<file path="config.mk">
export PLATFORM = ihp-sg13g2
export DESIGN_NAME = life_engine
export DESIGN_NICKNAME = d
export VERILOG_FILES = /design/src/rtl/life_pkg.sv /design/src/rtl/life_rule.sv /design/src/rtl/life_engine.sv
export SDC_FILE = /design/constraint.sdc
export NUM_CORES = 1
export LEC_CHECK = 0
export ABC_AREA = 1
export BUFFER_PORTS_ARGS = -buffer_cell sg13g2_buf_2
export CORE_MARGIN = 20
export CORE_UTILIZATION = 40
export DETAILED_ROUTE_END_ITERATION = 8
export PLACE_DENSITY = 0.74
export SETUP_SLACK_MARGIN = 0.5
export SLEW_MARGIN = 20
export SYNTH_ARGS = -nofsm -noshare
export SYNTH_HDL_FRONTEND = slang
export SYNTH_SLANG_ARGS = --single-unit
</file>
<file path="constraint.sdc">
create_clock -name clk -period 3.4 [get_ports clk]
set_input_delay 0.51 -clock clk [delete_from_list [all_inputs] [get_ports clk]]
set_output_delay 0.51 -clock clk [all_outputs]
set_load 0.02 [all_outputs]
</file>
<file path="src/rtl/life_pkg.sv">
`default_nettype none
// +----------------------------------------------------------------------+
// | life_pkg : shared types and constants for the Game-of-Life engine    |
// | Revision : 1.0                                                       |
// +----------------------------------------------------------------------+
package life_pkg;

   localparam int ROWS   = 8;
   localparam int COLS   = 8;
   localparam int LINE_W = COLS * 8;

   localparam logic [1:0] FLAG_HOLD    = 2'b00;
   localparam logic [1:0] FLAG_WRITE   = 2'b01;
   localparam logic [1:0] FLAG_REPLACE = 2'b10;

   typedef enum logic [1:0] {
      ST_IDLE   = 2'd0,
      ST_SETTLE = 2'd1,
      ST_COMMIT = 2'd2,
      ST_SWAP   = 2'd3
   } state_t;

   function automatic logic [3:0] popcount8(input logic [7:0] v);
      logic [3:0] n;
      n = '0;
      for (int i = 0; i < 8; i++) begin
         n = n + {3'b000, v[i]};
      end
      return n;
   endfunction

endpackage
`default_nettype wire

</file>
<file path="src/rtl/life_rule.sv">
`default_nettype none
// +----------------------------------------------------------------------+
// | life_rule : Conway rule for one cell from three memory row lines     |
// | Revision  : 1.0                                                      |
// +----------------------------------------------------------------------+
module life_rule
   import life_pkg::*;
(
   input  logic [LINE_W-1:0] i_prev_line,
   input  logic [LINE_W-1:0] i_curr_line,
   input  logic [LINE_W-1:0] i_next_line,
   input  logic [2:0]        i_col,
   output logic [3:0]        o_count,
   output logic              o_next_alive
);

   logic [COLS-1:0] w_above_alive;
   logic [COLS-1:0] w_row_alive;
   logic [COLS-1:0] w_below_alive;
   logic [2:0]      w_col_l;
   logic [2:0]      w_col_r;
   logic [7:0]      w_nbrs;
   logic            w_self;

   // A cell is alive when any bit of its byte is set.
   for (genvar c = 0; c < COLS; c++) begin : g_col
      assign w_above_alive[c] = |i_prev_line[8*c +: 8];
      assign w_row_alive[c]   = |i_curr_line[8*c +: 8];
      assign w_below_alive[c] = |i_next_line[8*c +: 8];
   end

   // 3-bit arithmetic gives the horizontal wrap for free.
   assign w_col_l = i_col - 3'd1;
   assign w_col_r = i_col + 3'd1;
   assign w_self  = w_row_alive[i_col];

   assign w_nbrs = {w_above_alive[w_col_l], w_above_alive[i_col], w_above_alive[w_col_r],
                    w_row_alive[w_col_l],                         w_row_alive[w_col_r],
                    w_below_alive[w_col_l], w_below_alive[i_col], w_below_alive[w_col_r]};

   assign o_count      = popcount8(w_nbrs);
   assign o_next_alive = (o_count == 4'd3) || (w_self && (o_count == 4'd2));

endmodule
`default_nettype wire

</file>
<file path="src/rtl/life_engine.sv">
`default_nettype none
// +----------------------------------------------------------------------+
// | life_engine : per-generation sweep sequencer for the 8x8 frame memory |
// | Revision    : 1.0                                                    |
// +----------------------------------------------------------------------+
module life_engine
   import life_pkg::*;
#(
   parameter int unsigned GEN_TICKS   = 12_000_000,
   parameter logic [7:0]  ALIVE_VALUE = 8'hFF
)(
   input  logic              clk,
   input  logic              rst,
   input  logic              run,
   input  logic              step,
   input  logic [LINE_W-1:0] previous_line,
   input  logic [LINE_W-1:0] current_line,
   input  logic [LINE_W-1:0] next_line,
   output logic [5:0]        pixel,
   output logic [7:0]        new_pixel_value,
   output logic [1:0]        write_flag,
   output logic              busy,
   output logic [15:0]       generation
);

   localparam int unsigned          c_timer_w   = $clog2(GEN_TICKS);
   localparam logic [c_timer_w-1:0] c_tick_last = c_timer_w'(GEN_TICKS - 1);

   state_t               r_state;
   state_t               w_state_nxt;
   logic [5:0]           r_pixel;
   logic [5:0]           w_pixel_nxt;
   logic [1:0]           r_flag;
   logic [1:0]           w_flag_nxt;
   logic                 r_busy;
   logic                 w_busy_nxt;
   logic [15:0]          r_gen;
   logic [15:0]          w_gen_nxt;
   logic [c_timer_w-1:0] r_timer;
   logic [c_timer_w-1:0] w_timer_nxt;
   logic                 w_tick_due;
   logic                 w_next_alive;
   logic [3:0]           w_count_unused;

   life_rule u_rule (
      .i_prev_line  (previous_line),
      .i_curr_line  (current_line),
      .i_next_line  (next_line),
      .i_col        (r_pixel[2:0]),
      .o_count      (w_count_unused),
      .o_next_alive (w_next_alive)
   );

   assign w_tick_due = run && (r_timer == c_tick_last);

   always_ff @(posedge clk or posedge rst) begin
      if (rst) begin
         r_state <= ST_IDLE;
         r_pixel <= '0;
         r_flag  <= FLAG_HOLD;
         r_busy  <= 1'b0;
         r_gen   <= '0;
         r_timer <= '0;
      end else begin
         r_state <= w_state_nxt;
         r_pixel <= w_pixel_nxt;
         r_flag  <= w_flag_nxt;
         r_busy  <= w_busy_nxt;
         r_gen   <= w_gen_nxt;
         r_timer <= w_timer_nxt;
      end
   end

   always_comb begin
      w_state_nxt = r_state;
      w_pixel_nxt = r_pixel;
      w_timer_nxt = r_timer;
      w_gen_nxt   = r_gen;
      w_flag_nxt  = FLAG_HOLD;
      w_busy_nxt  = 1'b0;

      unique case (r_state)
         ST_IDLE: begin
            if (step || w_tick_due) begin
               w_state_nxt = ST_SETTLE;
               w_pixel_nxt = '0;
               w_timer_nxt = '0;
            end else if (run) begin
               w_timer_nxt = r_timer + 1'b1;
            end
         end
         ST_SETTLE: begin
            w_state_nxt = ST_COMMIT;
         end
         ST_COMMIT: begin
            if (r_pixel == 6'd63) begin
               w_state_nxt = ST_SWAP;
            end else begin
               w_state_nxt = ST_SETTLE;
               w_pixel_nxt = r_pixel + 6'd1;
            end
         end
         ST_SWAP: begin
            w_state_nxt = ST_IDLE;
            w_gen_nxt   = r_gen + 16'd1;
         end
         default: begin
            w_state_nxt = ST_IDLE;
         end
      endcase

      // Flag and busy are decoded from the next state so they line up with it once registered.
      unique case (w_state_nxt)
         ST_SETTLE, ST_COMMIT: begin
            w_flag_nxt = FLAG_WRITE;
            w_busy_nxt = 1'b1;
         end
         ST_SWAP: begin
            w_flag_nxt = FLAG_REPLACE;
            w_busy_nxt = 1'b1;
         end
         default: begin
            w_flag_nxt = FLAG_HOLD;
            w_busy_nxt = 1'b0;
         end
      endcase
   end

   assign pixel           = r_pixel;
   assign write_flag      = r_flag;
   assign busy            = r_busy;
   assign generation      = r_gen;
   assign new_pixel_value = ((r_state == ST_COMMIT) && w_next_alive) ? ALIVE_VALUE : 8'h00;

endmodule
`default_nettype wire
</file>
<file path="ihp-sg13g2_excerpts/config.mk">
# Excerpt of ihp-sg13g2/config.mk
# The design's config.mk overrides what is set with ?=.
export DONT_USE_CELLS += \
sg13g2_lgcp_1 \
sg13g2_sighold \
sg13g2_slgcp_1 \
sg13g2_dfrbp_2
export MIN_ROUTING_LAYER    ?= Metal2
export MAX_ROUTING_LAYER    ?= Metal5
</file>
<file path="ihp-sg13g2_excerpts/tech.lef">
# Excerpt of ihp-sg13g2/lef/sg13g2_tech.lef
LAYER Metal2
  TYPE ROUTING ;
  DIRECTION VERTICAL ;
  PITCH 0.48 ;
  WIDTH 0.20 ;
END Metal2
LAYER Metal3
  TYPE ROUTING ;
  DIRECTION HORIZONTAL ;
  PITCH 0.42 ;
  WIDTH 0.20 ;
END Metal3
LAYER Metal4
  TYPE ROUTING ;
  DIRECTION VERTICAL ;
  PITCH 0.48 ;
  WIDTH 0.20 ;
END Metal4
LAYER Metal5
  TYPE ROUTING ;
  DIRECTION HORIZONTAL ;
  PITCH 0.42 ;
  WIDTH 0.20 ;
END Metal5
# Excerpt of ihp-sg13g2/lef/sg13g2_stdcell.lef
SITE CoreSite
  CLASS CORE ;
  SIZE 0.48 BY 3.78 ;
END CoreSite
</file>
<file path="ihp-sg13g2_excerpts/setRC.tcl">
# Excerpt of ihp-sg13g2/setRC.tcl
# Resistance in kohm and capacitance in pF, per um of wire. Final timing uses extracted values instead.
set_layer_rc -layer Metal2 -resistance 2.53519E-03 -capacitance 1.69121E-04
set_layer_rc -layer Metal3 -resistance 1.54329E-03 -capacitance 1.82832E-04
set_layer_rc -layer Metal4 -resistance 6.31424E-04 -capacitance 1.66454E-04
set_layer_rc -layer Metal5 -resistance 6.84051E-04 -capacitance 8.57431E-05
set_wire_rc -signal -resistance 2.07259E-03 -capacitance 1.73072E-04
set_wire_rc -clock -resistance 2.48603E-03 -capacitance 1.44812E-04
</file>
<file path="ihp-sg13g2_excerpts/cells.lib">
/* Parts of the Liberty data used for synthesis and timing (excerpt, values as in the source).
   Cells: for some kinds of gate, the type with the most instances after synthesis of the first run.
   Some cells of the worst setup path after layout of the first run are included. Some of that
   path's arcs have their delay table, with only the index points near the path's slews and loads.
   Of an arc's conditions, only those that set its delay on the path are kept. The other tables are
   samples, cut to their first index points. Other cells, attributes and tables are omitted. */
/* ihp-sg13g2/lib/sg13g2_stdcell_typ_1p20V_25C.lib */
library (sg13g2_stdcell_typ_1p20V_25C) {
  delay_model : table_lookup;
  capacitive_load_unit (1,pf);
  leakage_power_unit : "1pW";
  time_unit : "1ns";
  voltage_unit : "1V";
  input_threshold_pct_fall : 50;
  input_threshold_pct_rise : 50;
  nom_temperature : 25;
  nom_voltage : 1.2;
  output_threshold_pct_fall : 50;
  output_threshold_pct_rise : 50;
  slew_lower_threshold_pct_fall : 20;
  slew_lower_threshold_pct_rise : 20;
  slew_upper_threshold_pct_fall : 80;
  slew_upper_threshold_pct_rise : 80;
  operating_conditions (sg13g2_stdcell_typ_1p20V_25C) {
    process : 1;
    temperature : 25;
    voltage : 1.2;
  }
  power_lut_template (POWER_7x7ds1) {
    variable_1 : input_transition_time;
    variable_2 : total_output_net_capacitance;
  }
  lu_table_template (TIMING_DELAY_7x7ds1) {
    variable_1 : input_net_transition;
    variable_2 : total_output_net_capacitance;
  }
  cell (sg13g2_buf_2) {
    area : 9.072;
    pin (X) {
      direction : "output";
      function : "A";
      max_capacitance : 0.6;
      timing () {
        related_pin : "A";
        timing_sense : positive_unate;
        timing_type : combinational;
        cell_fall (TIMING_DELAY_7x7ds1) {
          index_1 ("0.0186, 0.0966, 0.174");
          index_2 ("0.001, 0.0468");
          values ( \
            "0.0610477, 0.122568", \
            "0.0973287, 0.160149", \
            "0.121182, 0.185907" \
          );
        }
      }
    }
    pin (A) {
      direction : "input";
      capacitance : 0.00261926;
    }
  }
  cell (sg13g2_inv_1) {
    area : 5.4432;
    cell_leakage_power : 63.0032;
    pin (Y) {
      direction : "output";
      function : "!(A)";
      max_capacitance : 0.3;
      timing () {
        related_pin : "A";
        timing_sense : negative_unate;
        timing_type : combinational;
        cell_rise (TIMING_DELAY_7x7ds1) {
          index_1 ("0.0966, 0.174, 0.3294");
          index_2 ("0.001, 0.0234, 0.039");
          values ( \
            "0.0398334, 0.127379, 0.172342", \
            "0.0494593, 0.16103, 0.211237", \
            "0.06145, 0.213087, 0.276414" \
          );
        }
      }
    }
    pin (A) {
      direction : "input";
      capacitance : 0.00286745;
    }
  }
  cell (sg13g2_nand2_1) {
    area : 7.2576;
    cell_leakage_power : 81.2456;
    pin (Y) {
      direction : "output";
      function : "!(A*B)";
      max_capacitance : 0.3;
      internal_power () {
        related_pin : "B";
        rise_power (POWER_7x7ds1) {
          index_1 ("0.0186, 0.0966, 0.174");
          index_2 ("0.001, 0.0234");
          values ( \
            "0.00191815, 0.00206323", \
            "0.00176814, 0.00192937", \
            "0.00188254, 0.00186873" \
          );
        }
      }
    }
    pin (A) {
      direction : "input";
      capacitance : 0.00288593;
    }
    pin (B) {
      direction : "input";
      capacitance : 0.00297812;
    }
  }
  cell (sg13g2_nand2_2) {
    area : 10.8864;
    pin (Y) {
      direction : "output";
      function : "!(A*B)";
      max_capacitance : 0.6;
      timing () {
        related_pin : "A";
        timing_sense : negative_unate;
        timing_type : combinational;
        cell_fall (TIMING_DELAY_7x7ds1) {
          index_1 ("0.0186, 0.0966");
          index_2 ("0.001, 0.0468");
          values ( \
            "0.027759, 0.128487", \
            "0.0486642, 0.169885" \
          );
        }
      }
    }
    pin (A) {
      direction : "input";
      capacitance : 0.00559162;
    }
    pin (B) {
      direction : "input";
      capacitance : 0.00571313;
    }
  }
  cell (sg13g2_nand3_1) {
    area : 9.072;
    pin (Y) {
      direction : "output";
      function : "!(A*B*C)";
      max_capacitance : 0.3;
      timing () {
        related_pin : "A";
        timing_sense : negative_unate;
        timing_type : combinational;
        cell_fall (TIMING_DELAY_7x7ds1) {
          index_1 ("0.0186, 0.0966");
          index_2 ("0.001, 0.0234");
          values ( \
            "0.0439296, 0.180243", \
            "0.0694206, 0.217081" \
          );
        }
      }
    }
    pin (A) {
      direction : "input";
      capacitance : 0.00287977;
    }
    pin (B) {
      direction : "input";
      capacitance : 0.00300949;
    }
    pin (C) {
      direction : "input";
      capacitance : 0.00297917;
    }
  }
  cell (sg13g2_nor2_1) {
    area : 7.2576;
    cell_leakage_power : 82.9235;
    pin (Y) {
      direction : "output";
      function : "!(A+B)";
      max_capacitance : 0.3;
      internal_power () {
        related_pin : "B";
        rise_power (POWER_7x7ds1) {
          index_1 ("0.0186, 0.0966");
          index_2 ("0.001, 0.0234, 0.039");
          values ( \
            "0.00214703, 0.00254861, 0.00255102", \
            "0.00206685, 0.00230515, 0.00233929" \
          );
        }
      }
    }
    pin (A) {
      direction : "input";
      capacitance : 0.00304068;
    }
    pin (B) {
      direction : "input";
      capacitance : 0.00291906;
    }
  }
  cell (sg13g2_nor2_2) {
    area : 10.8864;
    pin (Y) {
      direction : "output";
      function : "!(A+B)";
      max_capacitance : 0.3;
      timing () {
        related_pin : "B";
        timing_sense : negative_unate;
        timing_type : combinational;
        cell_rise (TIMING_DELAY_7x7ds1) {
          index_1 ("0.0186, 0.0966");
          index_2 ("0.001, 0.0234");
          values ( \
            "0.0310609, 0.0993172", \
            "0.0515849, 0.133242" \
          );
        }
        cell_fall (TIMING_DELAY_7x7ds1) {
          index_1 ("0.0966, 0.174");
          index_2 ("0.001, 0.0234, 0.039");
          values ( \
            "0.0386333, 0.0870498, 0.10944", \
            "0.0485818, 0.112864, 0.141504" \
          );
        }
      }
    }
    pin (A) {
      direction : "input";
      capacitance : 0.00580332;
    }
    pin (B) {
      direction : "input";
      capacitance : 0.00560432;
    }
  }
  cell (sg13g2_xnor2_1) {
    area : 14.5152;
    pin (Y) {
      direction : "output";
      function : "!(A^B)";
      max_capacitance : 0.3;
      timing () {
        related_pin : "B";
        timing_sense : positive_unate;
        timing_type : combinational;
        when : "A";
        cell_fall (TIMING_DELAY_7x7ds1) {
          index_1 ("0.0186, 0.0966, 0.174");
          index_2 ("0.001, 0.0234");
          values ( \
            "0.0719399, 0.16319", \
            "0.103958, 0.197621", \
            "0.124748, 0.219568" \
          );
        }
      }
    }
    pin (A) {
      direction : "input";
      capacitance : 0.00562179;
    }
    pin (B) {
      direction : "input";
      capacitance : 0.00508831;
    }
  }
}
</file>
# == Cells and area after synthesis of the first run, for the excerpt's cell types ==
# synth_cells_by_type
lib_cell,n,area_um2
nor2_1,119,863.7
nand2_1,95,689.5
inv_1,67,364.7
nand3_1,56,508.0
xnor2_1,16,232.2
nor2_2,8,87.1
nand2_2,3,32.7
other types (19),217,4124.1
total,581,6902.0

# == Cell delays on the worst setup path of the routed design of the first run ==
# Extracted parasitics: loads include the wires, and delays are computed at the effective capacitance, not at the whole load.
# layout_launch
path_kind,in2out
input_arrival_ns,0.5100
# layout_arcs
lib_cell,arc,edge_in_out,wire_delay_in_ns,input_slew_ns,load_pF,cell_delay_ns,t_out_ns
buf_2,A to X,fall to fall,0.0001,0.0001,0.0064,0.0597,0.5698
nor2_2,A to Y,fall to rise,0.0000,0.0225,0.0035,0.0481,0.6179
nand2_1,B to Y,rise to fall,0.0000,0.0330,0.0087,0.0723,0.6902
nor2_2,A to Y,fall to rise,0.0001,0.0610,0.0219,0.1179,0.8081
nor2_2,B to Y,rise to fall,0.0004,0.1098,0.0080,0.0562,0.8647
nor2_2,B to Y,fall to rise,0.0001,0.0356,0.0036,0.0439,0.9087
nand3_1,A to Y,rise to fall,0.0000,0.0447,0.0081,0.0971,1.0058
nand2_2,B to Y,fall to rise,0.0001,0.0907,0.0121,0.0671,1.0730
nand3_1,C to Y,rise to fall,0.0002,0.0493,0.0104,0.1248,1.1981
nand2_2,A to Y,fall to rise,0.0001,0.1108,0.0075,0.0540,1.2522
nand2b_1,B to Y,rise to fall,0.0001,0.0419,0.0160,0.1105,1.3628
nand2_2,A to Y,fall to rise,0.0001,0.1036,0.0144,0.0668,1.4298
nand2_2,A to Y,rise to fall,0.0002,0.0630,0.0152,0.0746,1.5045
nand3_1,B to Y,fall to rise,0.0001,0.0617,0.0098,0.0731,1.5777
nand3_1,B to Y,rise to fall,0.0001,0.0642,0.0104,0.1275,1.7052
inv_1,A to Y,fall to rise,0.0001,0.1146,0.0070,0.0668,1.7721
nor2_2,A to Y,rise to fall,0.0001,0.0520,0.0120,0.0511,1.8233
xnor2_1,A to Y,fall to fall,0.0002,0.0346,0.0092,0.1139,1.9374
xnor2_1,B to Y,fall to fall,0.0001,0.0739,0.0082,0.1247,2.0622
nor2_2,A to Y,fall to rise,0.0001,0.0703,0.0137,0.0955,2.1578
buf_8,A to X,rise to rise,0.0002,0.0769,0.0778,0.1137,2.2717
buf_8,A to X,rise to rise,0.0016,0.0521,0.0245,0.0812,2.3544
# layout_path_end
arrival_time_ns,2.3550
required_time_ns,2.8900
path_slack_ns,0.5350

==> results of run 1 <==
-- path summary, 6_finish.rpt --
check	from	end	depth (start not counted)
max	next_line[34]	new_pixel_value[2]	22
min	generation[15]	generation[15]	1
max reg2reg	r_timer[0]	r_timer[23]	20
min reg2reg	generation[15]	generation[15]	1
max in group asynchronous	rst	generation[3]	4
min in group asynchronous	rst	generation[10]	2
-- stage by stage --
| stage | hold slack, ns | setup slack, ns |
|---|---|---|
| after floorplan | 0.271 | 0.625 |
| after global placement | 0.272 | 0.483 |
| after detailed placement | 0.277 | 0.315 |
| after CTS | 0.293 | 0.504 |
| after global routing | 0.315 | 0.384 |
| final | 0.285 | 0.535 |
-- area by class of cell --
| cell class | instances | share of cell area, % |
|---|---|---|
| inverters | 67 | 3.83 |
| multi-input cells | 446 | 42.0 |
| flip-flops and latches | 51 | 25.3 |
| clock buffers | 9 | 1.32 |
| clock inverters | 5 | 0.275 |
| repair buffers | 276 | 27.3 |
-- power by group --
| group | total (mW) | switching, mW | internal, mW |
|---|---|---|---|
| Clock | 0.237 | 0.135 | 0.102 |
| Sequential | 0.992 | 0.0617 | 0.930 |
| Combinational | 1.44 | 0.825 | 0.618 |
-- routing by layer --
metal	part of all wire (%)	global-route usage, %
Metal5	0	0
Metal4	3.2	0
Metal3	46	15.7
Metal2	51	22.8
-- sequential cells by signal, indices dropped and copies added, names as in the netlist --
register    cells
busy            1
generation     16
r_state         2
r_timer        24
pixel           6
write_flag      2
-- critical path, stage by stage --
cell and delay (ns):
buf_2 0.06, nor2_2 0.05, nand2_1 0.07, nor2_2 0.12
nor2_2 0.06, nor2_2 0.04, nand3_1 0.10, nand2_2 0.07
nand3_1 0.12, nand2_2 0.05, nand2b_1 0.11, nand2_2 0.07
nand2_2 0.07, nand3_1 0.07, nand3_1 0.13, inv_1 0.07
nor2_2 0.05, xnor2_1 0.11, xnor2_1 0.12, nor2_2 0.10
buf_8 0.11, buf_8 0.08
-- logic make-up after synthesis --
logic type / Yosys count / synth area share [%]
compound gates: 61 / 8.07
xor+xnor: 19 / 4.00
buf+inv: 84 / 7.07
flops: 51 / 36.2
mux: 3 / 0.789
simple gates: 363 / 43.9
-- layout by cell type (no fill, tap or decap), types with 5 or more instances in the layout --
master / n
nand2_1: 71
nor3_1: 12
buf_2: 220
buf_1: 40
nor2_1: 76
and2_1: 7
nand2b_1: 20
buf_4: 9
inv_1: 68
a21oi_1: 22
dfrbpq_1: 49
xnor2_1: 16
nand4_1: 8
and3_1: 5
buf_8: 14
nand3_1: 56
nor4_1: 21
nor2_2: 51
nand2_2: 27
o21ai_1: 38
-- timing repair --
| action | 4_1_cts | 5_1_grt |
|---|---|---|
| gates resized for setup | 14 | 88 |
| setup buffers | 15 | 17 |
| pin swaps | 5 | 37 |
| endpoints found under the setup margin | 8 | 8 |
==> metrics.md, run 1 <==
| Metric | Value |
|---|---|
| WP data arrival | 2.36 ns |
| CTS buffer count | 9 |
| Static Leak | 495 nW |
| Buffers on Ports | 228 |
| Startpoint type of the worst setup path | input pin |
| Cell with the most instances after synthesis | nor2_1 |
| # Taps | 0 |
| IO Pins | 229 |
| Number of H-tree levels | 3 |
| Synth Instances | 581 |
| IR drop worst, VDD | 9.11 mV |
| Design area | 9900 sq um |
| Final std cells w/o fill | 854 |
| Number of max-slew violations in the final report | 0 |
| Largest net degree at the start of global routing | 9 |
| Share of cells above drive strength 1 | 39.0% |
| Worst-Margin Slew | 0.316 ns |
| HPWL Detailed | 17400 microns |
| Hold_buf cts | 0 |
| DP Area | 8960 sq um |
| Leading post-synthesis cells by cell area | dfrbpq_1, nor2_1, nand2_1 |
| Commonest cells in the netlist | nor2_1, nand2_1, inv_1 |
| Max Fclk | 349 MHz |
| Later-pin clock latency in the skew report | 0.24 ns |
| Antenna diode count | 0 |
| Via Count | 4662 |
| Register area | 2500 sq um |
| Longest Clk Path Bufs | 2 |
| Slew margin rel. | 87.4% |
| Crit path kind | in2out |
| Final cell utilization of the core | 58.8% |
| Hold Crit Class | reg2reg |
| Layout area overhead | 43.5% |
| WL Metal2 | 10700 microns |
| Detailed Route Iter0 Violations | 286 |
| Outcome | finished, final reports clean |
| Drt total wl | 21100 microns |
| # rows | 34 |
| Die X | 171 microns |
| Vias in the first global route | 4537 |
| Synth area leader | dfrbpq_1 |
| Multi-input logic area | 4160 sq um |
| Mapped Area | 6900 sq um |
| Fin crit share | 84.3% |
| DRT Pass-1 Iters | 4 |
| YS warnings | 1 |
| CTS tree | built |
| DRT antenna net count | 0 |
| Die Area | 29400 sq um |
| Die H | 171 microns |
| Yosys cell types | 26 |
| Via/cell ratio | 5.46 |
| Main synth FF type | dfrbpq_1 |
| GP Congestion | 0.656 |
| Minimum clock period after layout | 2.87 ns |
| Clk sinks | 51 |
| Clk slew on worst S/H paths | 0.05 ns |
| Setup TNS | 0 ns |
| DRC Markers | 0 |
| Filler Cell Count | 945 |
| Crit end category | output port |
| Initial antenna violation count | 0 |
| CP Max Fanout | 7 |
| Crit path required time | 2.89 ns |
| Register bit count reported by yosys | 51 |
| CTS Root Cell | buf_4 |
| Final setup fails | 0 |
| Metal4 wire len | 687 microns |
| Post-Place Cells | 808 |
| Overall Global Routing Usage | 9.43% |
| Sequential-to-total area share from yosys stat | 36.2% |
| Routed length on Metal3 | 9770 microns |
| Syn_nets | 777 |
| Pwr dens | 270 nW/um^2 |
| Initial Util | 41.0% |
| Final Power | 2.67 mW |
| First-pass GRT wire length | 30700 microns |
| Max_cap viols | 0 |
| Max-fanout violation count | 0 |
| Synth top area share | 36.2% |
| R2R setup slack | 0.86 ns |
| Post-DR wirelength/cell | 24.8 microns |
| Unrepaired setup endpoints after global routing | true |
| Skew final | 0.00612 ns |
| Average cell area after synthesis | 11.9 sq um |
| Grt ovf | 0 |
| Nets | 1047 |
| Core Footprint | 16800 sq um |
| Final Hold Viols | 0 |
(Power assumes the default switching activity.)
==> run 2: changes to the inputs <==
--- a/config.mk
+++ b/config.mk
@@ -5,12 +5,12 @@
 export SDC_FILE = /design/constraint.sdc
 export NUM_CORES = 1
 export LEC_CHECK = 0
-export ABC_AREA = 1
+export ABC_AREA = 0
 export BUFFER_PORTS_ARGS = -buffer_cell sg13g2_buf_2
 export CORE_MARGIN = 20
 export CORE_UTILIZATION = 40
 export DETAILED_ROUTE_END_ITERATION = 8
-export PLACE_DENSITY = 0.74
+export PLACE_DENSITY = 0.73
 export SETUP_SLACK_MARGIN = 0.5
 export SLEW_MARGIN = 20
 export SYNTH_ARGS = -nofsm -noshare
==> constraint.sdc (replaced) <==
create_clock -name clk -period 2.9 [get_ports clk]
set_input_delay 0.435 -clock clk [delete_from_list [all_inputs] [get_ports clk]]
set_output_delay 0.435 -clock clk [all_outputs]
set_load 0.02 [all_outputs]
==> run 2 against run 1 <==
Via count is 1.1% lower; worst hold slack improved by 0.0064 ns; global-route usage shrank 0.12 points; first-iteration DRC count decreased by 26%; critical path type unchanged; combinational power decreased by 8%; largest cell class unchanged; wire length increased by 3.8%; cell area up 4.3%.
==> metrics.md, run 2 <==
| Metric | Value |
|---|---|
| Outcome | finished, final reports clean (unchanged) |
| Pint | 1.85 mW (was 1.65 mW) |
| Clk slew on worst S/H paths | 0.05 ns (about the same) |
| Synth top area share | 34.9% (was 36.2%) |
| Synth area leader | dfrbpq_1 (unchanged) |
| CTS Root Cell | buf_4 (unchanged) |
| Clk sinks | 51 (unchanged) |
| Top reg by flops | r_timer (unchanged) |
| Final Hold Viols | 0 (unchanged) |
| GP Congestion | 0.674 (was 0.656) |
| DP Area | 9350 sq um (was 8960 sq um) |
| Synth Instances | 494 (was 581) |
| WP data arrival | 2.37 ns (was 2.36 ns) |
| Hold Crit Class | reg2reg (unchanged) |
| HP Start | generation[15] (unchanged) |
| R2R setup slack | 1.01 ns (was 0.86 ns) |
| Crit path required time | 2.47 ns (was 2.89 ns) |
| HPWL Detailed | 18200 microns (was 17400 microns) |
| Register share of total power | 41.6% (was 37.1%) |
| Max Fclk | 356 MHz |
| Vias in the first global route | 4826 (was 4537) |
| Later-pin clock latency in the skew report | 0.22 ns (was 0.24 ns) |
| Max_cap viols | 0 (unchanged) |
| Share of cells above drive strength 1 | 41.8% (was 39.0%) |
| CTS buffer count | 9 (unchanged) |
| Commonest cells in the netlist | nand2_1, o21ai_1, dfrbpq_1 (was nor2_1, nand2_1, inv_1) |
| CTS tree | built (unchanged) |
| Nets | 973 (was 1047) |
| R2R cell count | 10 (was 20) |
| # Taps | 0 (unchanged) |
| Die Area | 30200 sq um (was 29400 sq um) |
| Final std cells w/o fill | 780 (was 854) |
| Leading post-synthesis cells by cell area | dfrbpq_1, o21ai_1, nor4_1 (was dfrbpq_1, nor2_1, nand2_1) |
| Slew margin rel. | 84.7% (was 87.4%) |
| DRT Pass-1 Iters | 5 (was 4) |
| Syn_nets | 690 (was 777) |
| Reg-to-reg endpoint | r_timer[21] (was r_timer[23]) |
| Combinational share of power | 48.4% (was 54.0%) |
| Final cell utilization of the core | 60.2% (was 58.8%) |
| Commonest non-fill, non-tap cell in the layout | buf_2 (unchanged) |
| Largest register FFs | 24 (unchanged) |
| Unrepaired setup endpoints after global routing | true (unchanged) |
| Largest net degree at the start of global routing | 9 (unchanged) |
| Clock power share | 9.9% (was 8.9%) |
| Die X | 174 microns (was 171 microns) |
| Number of H-tree levels | 3 (unchanged) |
| Detailed Route Iter0 Violations | 212 (was 286) |
| Pwr dens | 263 nW/um^2 (was 270 nW/um^2) |
| Startpoint type of the worst setup path | input pin (unchanged) |
| Main synth FF type | dfrbpq_1 (unchanged) |
| Cell with the most instances after synthesis | nand2_1 (was nor2_1) |
| Worst-Margin Slew | 0.383 ns (was 0.316 ns) |
| Buffers on Ports | 228 (unchanged) |
| First-pass GRT wire length | 32500 microns (was 30700 microns) |
| Die H | 174 microns (was 171 microns) |
| Fin crit share | 96.8% |
| Initial Util | 41.7% (was 41.0%) |
| Post-Place Cells | 720 (was 808) |
| IO Pins | 229 (unchanged) |
| Mapped Area | 7150 sq um (was 6900 sq um) |
| Design area | 10300 sq um (was 9900 sq um) |
| # rows | 34 (unchanged) |
| Overall Global Routing Usage | 9.30% (was 9.43%) |
| Sequential-to-total area share from yosys stat | 34.9% (was 36.2%) |
| Skew final | 0.00588 ns (was 0.00612 ns) |
| Switching Share | 32.0% (was 38.2%) |
| Worst hold endpoint | generation[15] (unchanged) |
| Post-DR wirelength/cell | 28.1 microns (was 24.8 microns) |
| Worst R2R Start | r_timer[0] (unchanged) |
| Antenna diode count | 0 (unchanged) |
| Layout area overhead | 44.4% (was 43.5%) |
| CP Max Fanout | 8 (was 7) |
| Core Footprint | 17100 sq um (was 16800 sq um) |
| Drt total wl | 21900 microns (was 21100 microns) |
| Max-fanout violation count | 0 (unchanged) |
| Crit end category | output port (unchanged) |
| DRC Markers | 0 (unchanged) |
| Net Sw Power | 0.871 mW (was 1.02 mW) |
| Number of max-slew violations in the final report | 0 (unchanged) |
| Minimum clock period after layout | 2.81 ns |
| Hold Crit Depth | 1 (unchanged) |
| YS warnings | 1 (unchanged) |
| IR drop worst, VDD | 6.82 mV (was 9.11 mV) |
| Static Leak | 495 nW (about the same) |
| Average cell area after synthesis | 14.5 sq um (was 11.9 sq um) |
| Initial antenna violation count | 0 (unchanged) |
| Via/cell ratio | 5.91 (was 5.46) |
| Final setup fails | 0 (unchanged) |
| Grt ovf | 0 (unchanged) |
| DRT antenna net count | 0 (unchanged) |
| Crit path kind | in2out (unchanged) |
| Yosys cell types | 36 (was 26) |
| Commonest non-fill, non-tap cells in the layout | buf_2, buf_1, o21ai_1, nand2_1, dfrbpq_1 (was buf_2, nor2_1, nand2_1, inv_1, nand3_1) |
| Register bit count reported by yosys | 51 (unchanged) |
| Via Count | 4612 (was 4662) |
| Longest Clk Path Bufs | 2 (unchanged) |
[run 2: changes by cell type in the layout (fill, tap and decap cells not counted), sizes merged, moves of 28 or more]
cell   previous run  this run
nand2            98        64
inv              72        20
nor2            127        31
buf             285       321
nand3            56        20
nor4             21        49
[run 2: worst max-delay path by stage]
stage / start / endpoint / slack [ns]
after floorplan: current_line[42] / new_pixel_value[1] / 0.09
after global placement: next_line[26] / new_pixel_value[0] / 0.1
after detailed placement: next_line[26] / new_pixel_value[4] / 0.03
after CTS: previous_line[61] / new_pixel_value[4] / 0.15
after global routing: pixel[0] / new_pixel_value[4] / -0.03
final: previous_line[42] / new_pixel_value[4] / 0.09
[run 2: layout make-up]
type / instances / area, sq um
multi-input cells: 388 / 4640
flip-flops and latches: 51 / 2500
fillers: 912 / 6820
inverters: 15 / 90.7
clock inverters: 5 / 27.2
repair buffers: 312 / 2940
clock buffers: 9 / 131
[run 2: power by group through the flow]
stage,clock network (mW),registers (mW),logic [mW]
4_1_cts,0.282,1.14,1.21
3_5_place_dp,0,1.15,1.13
3_3_place_gp,0,1.14,1.10
2_1_floorplan,0,1.15,0.845
6_report,0.271,1.13,1.32
5_1_grt,0.307,1.14,1.42
[run 2: critical path, stage by stage]
cell and delay, ns:
buf_2 0.07, nor4_2 0.17, nand2_2 0.12, a22oi_1 0.15
nand4_1 0.21, and2_2 0.14, mux2_1 0.13, a221oi_1 0.18
o21ai_1 0.11, or4_1 0.22, a221oi_1 0.16, buf_4 0.17
buf_4 0.12
[run 2: cells by family after synthesis]
kind of cell	Yosys count	synth area share, %
and+or+nand+nor	240	31.1
AOI/OAI and AO/OA	106	14.2
buffers and inverters	55	7.58
DFF	51	34.9
xor gates and xnor gates	21	4.26
muxes	21	7.86
[run 2: metrics by stage]
stage	TNS, ns	setup WS (ns)	total power, mW	hold slack (ns)
after global routing	-0.116	-0.0254	2.87	0.315
after detailed placement	0	0.0250	2.28	0.275
after global placement	0	0.0951	2.25	0.274
after floorplan	0	0.0932	2.00	0.270
final	0	0.0917	2.72	0.291
after CTS	0	0.148	2.63	0.294
[run 2: per-layer routing]
layer	part of all wire [%]	global-route usage, %	routed length [microns]	vias up
Metal3	46	15.6	10100	119
Metal2	51	22.3	11200	2097
Metal4	2.9	0	628	0
Metal1	-	-	-	2396
Metal5	0	0	0	-
[run 2: repair_timing]
| action | in CTS | in global routing |
|---|---|---|
| setup buffers | 22 | 24 |
| resized for setup | 34 | 31 |
| endpoints found under the setup margin | 8 | 8 |
| hold buffers | 0 | 0 |
| pin swaps | 20 | 23 |
| gates cloned | 0 | 0 |
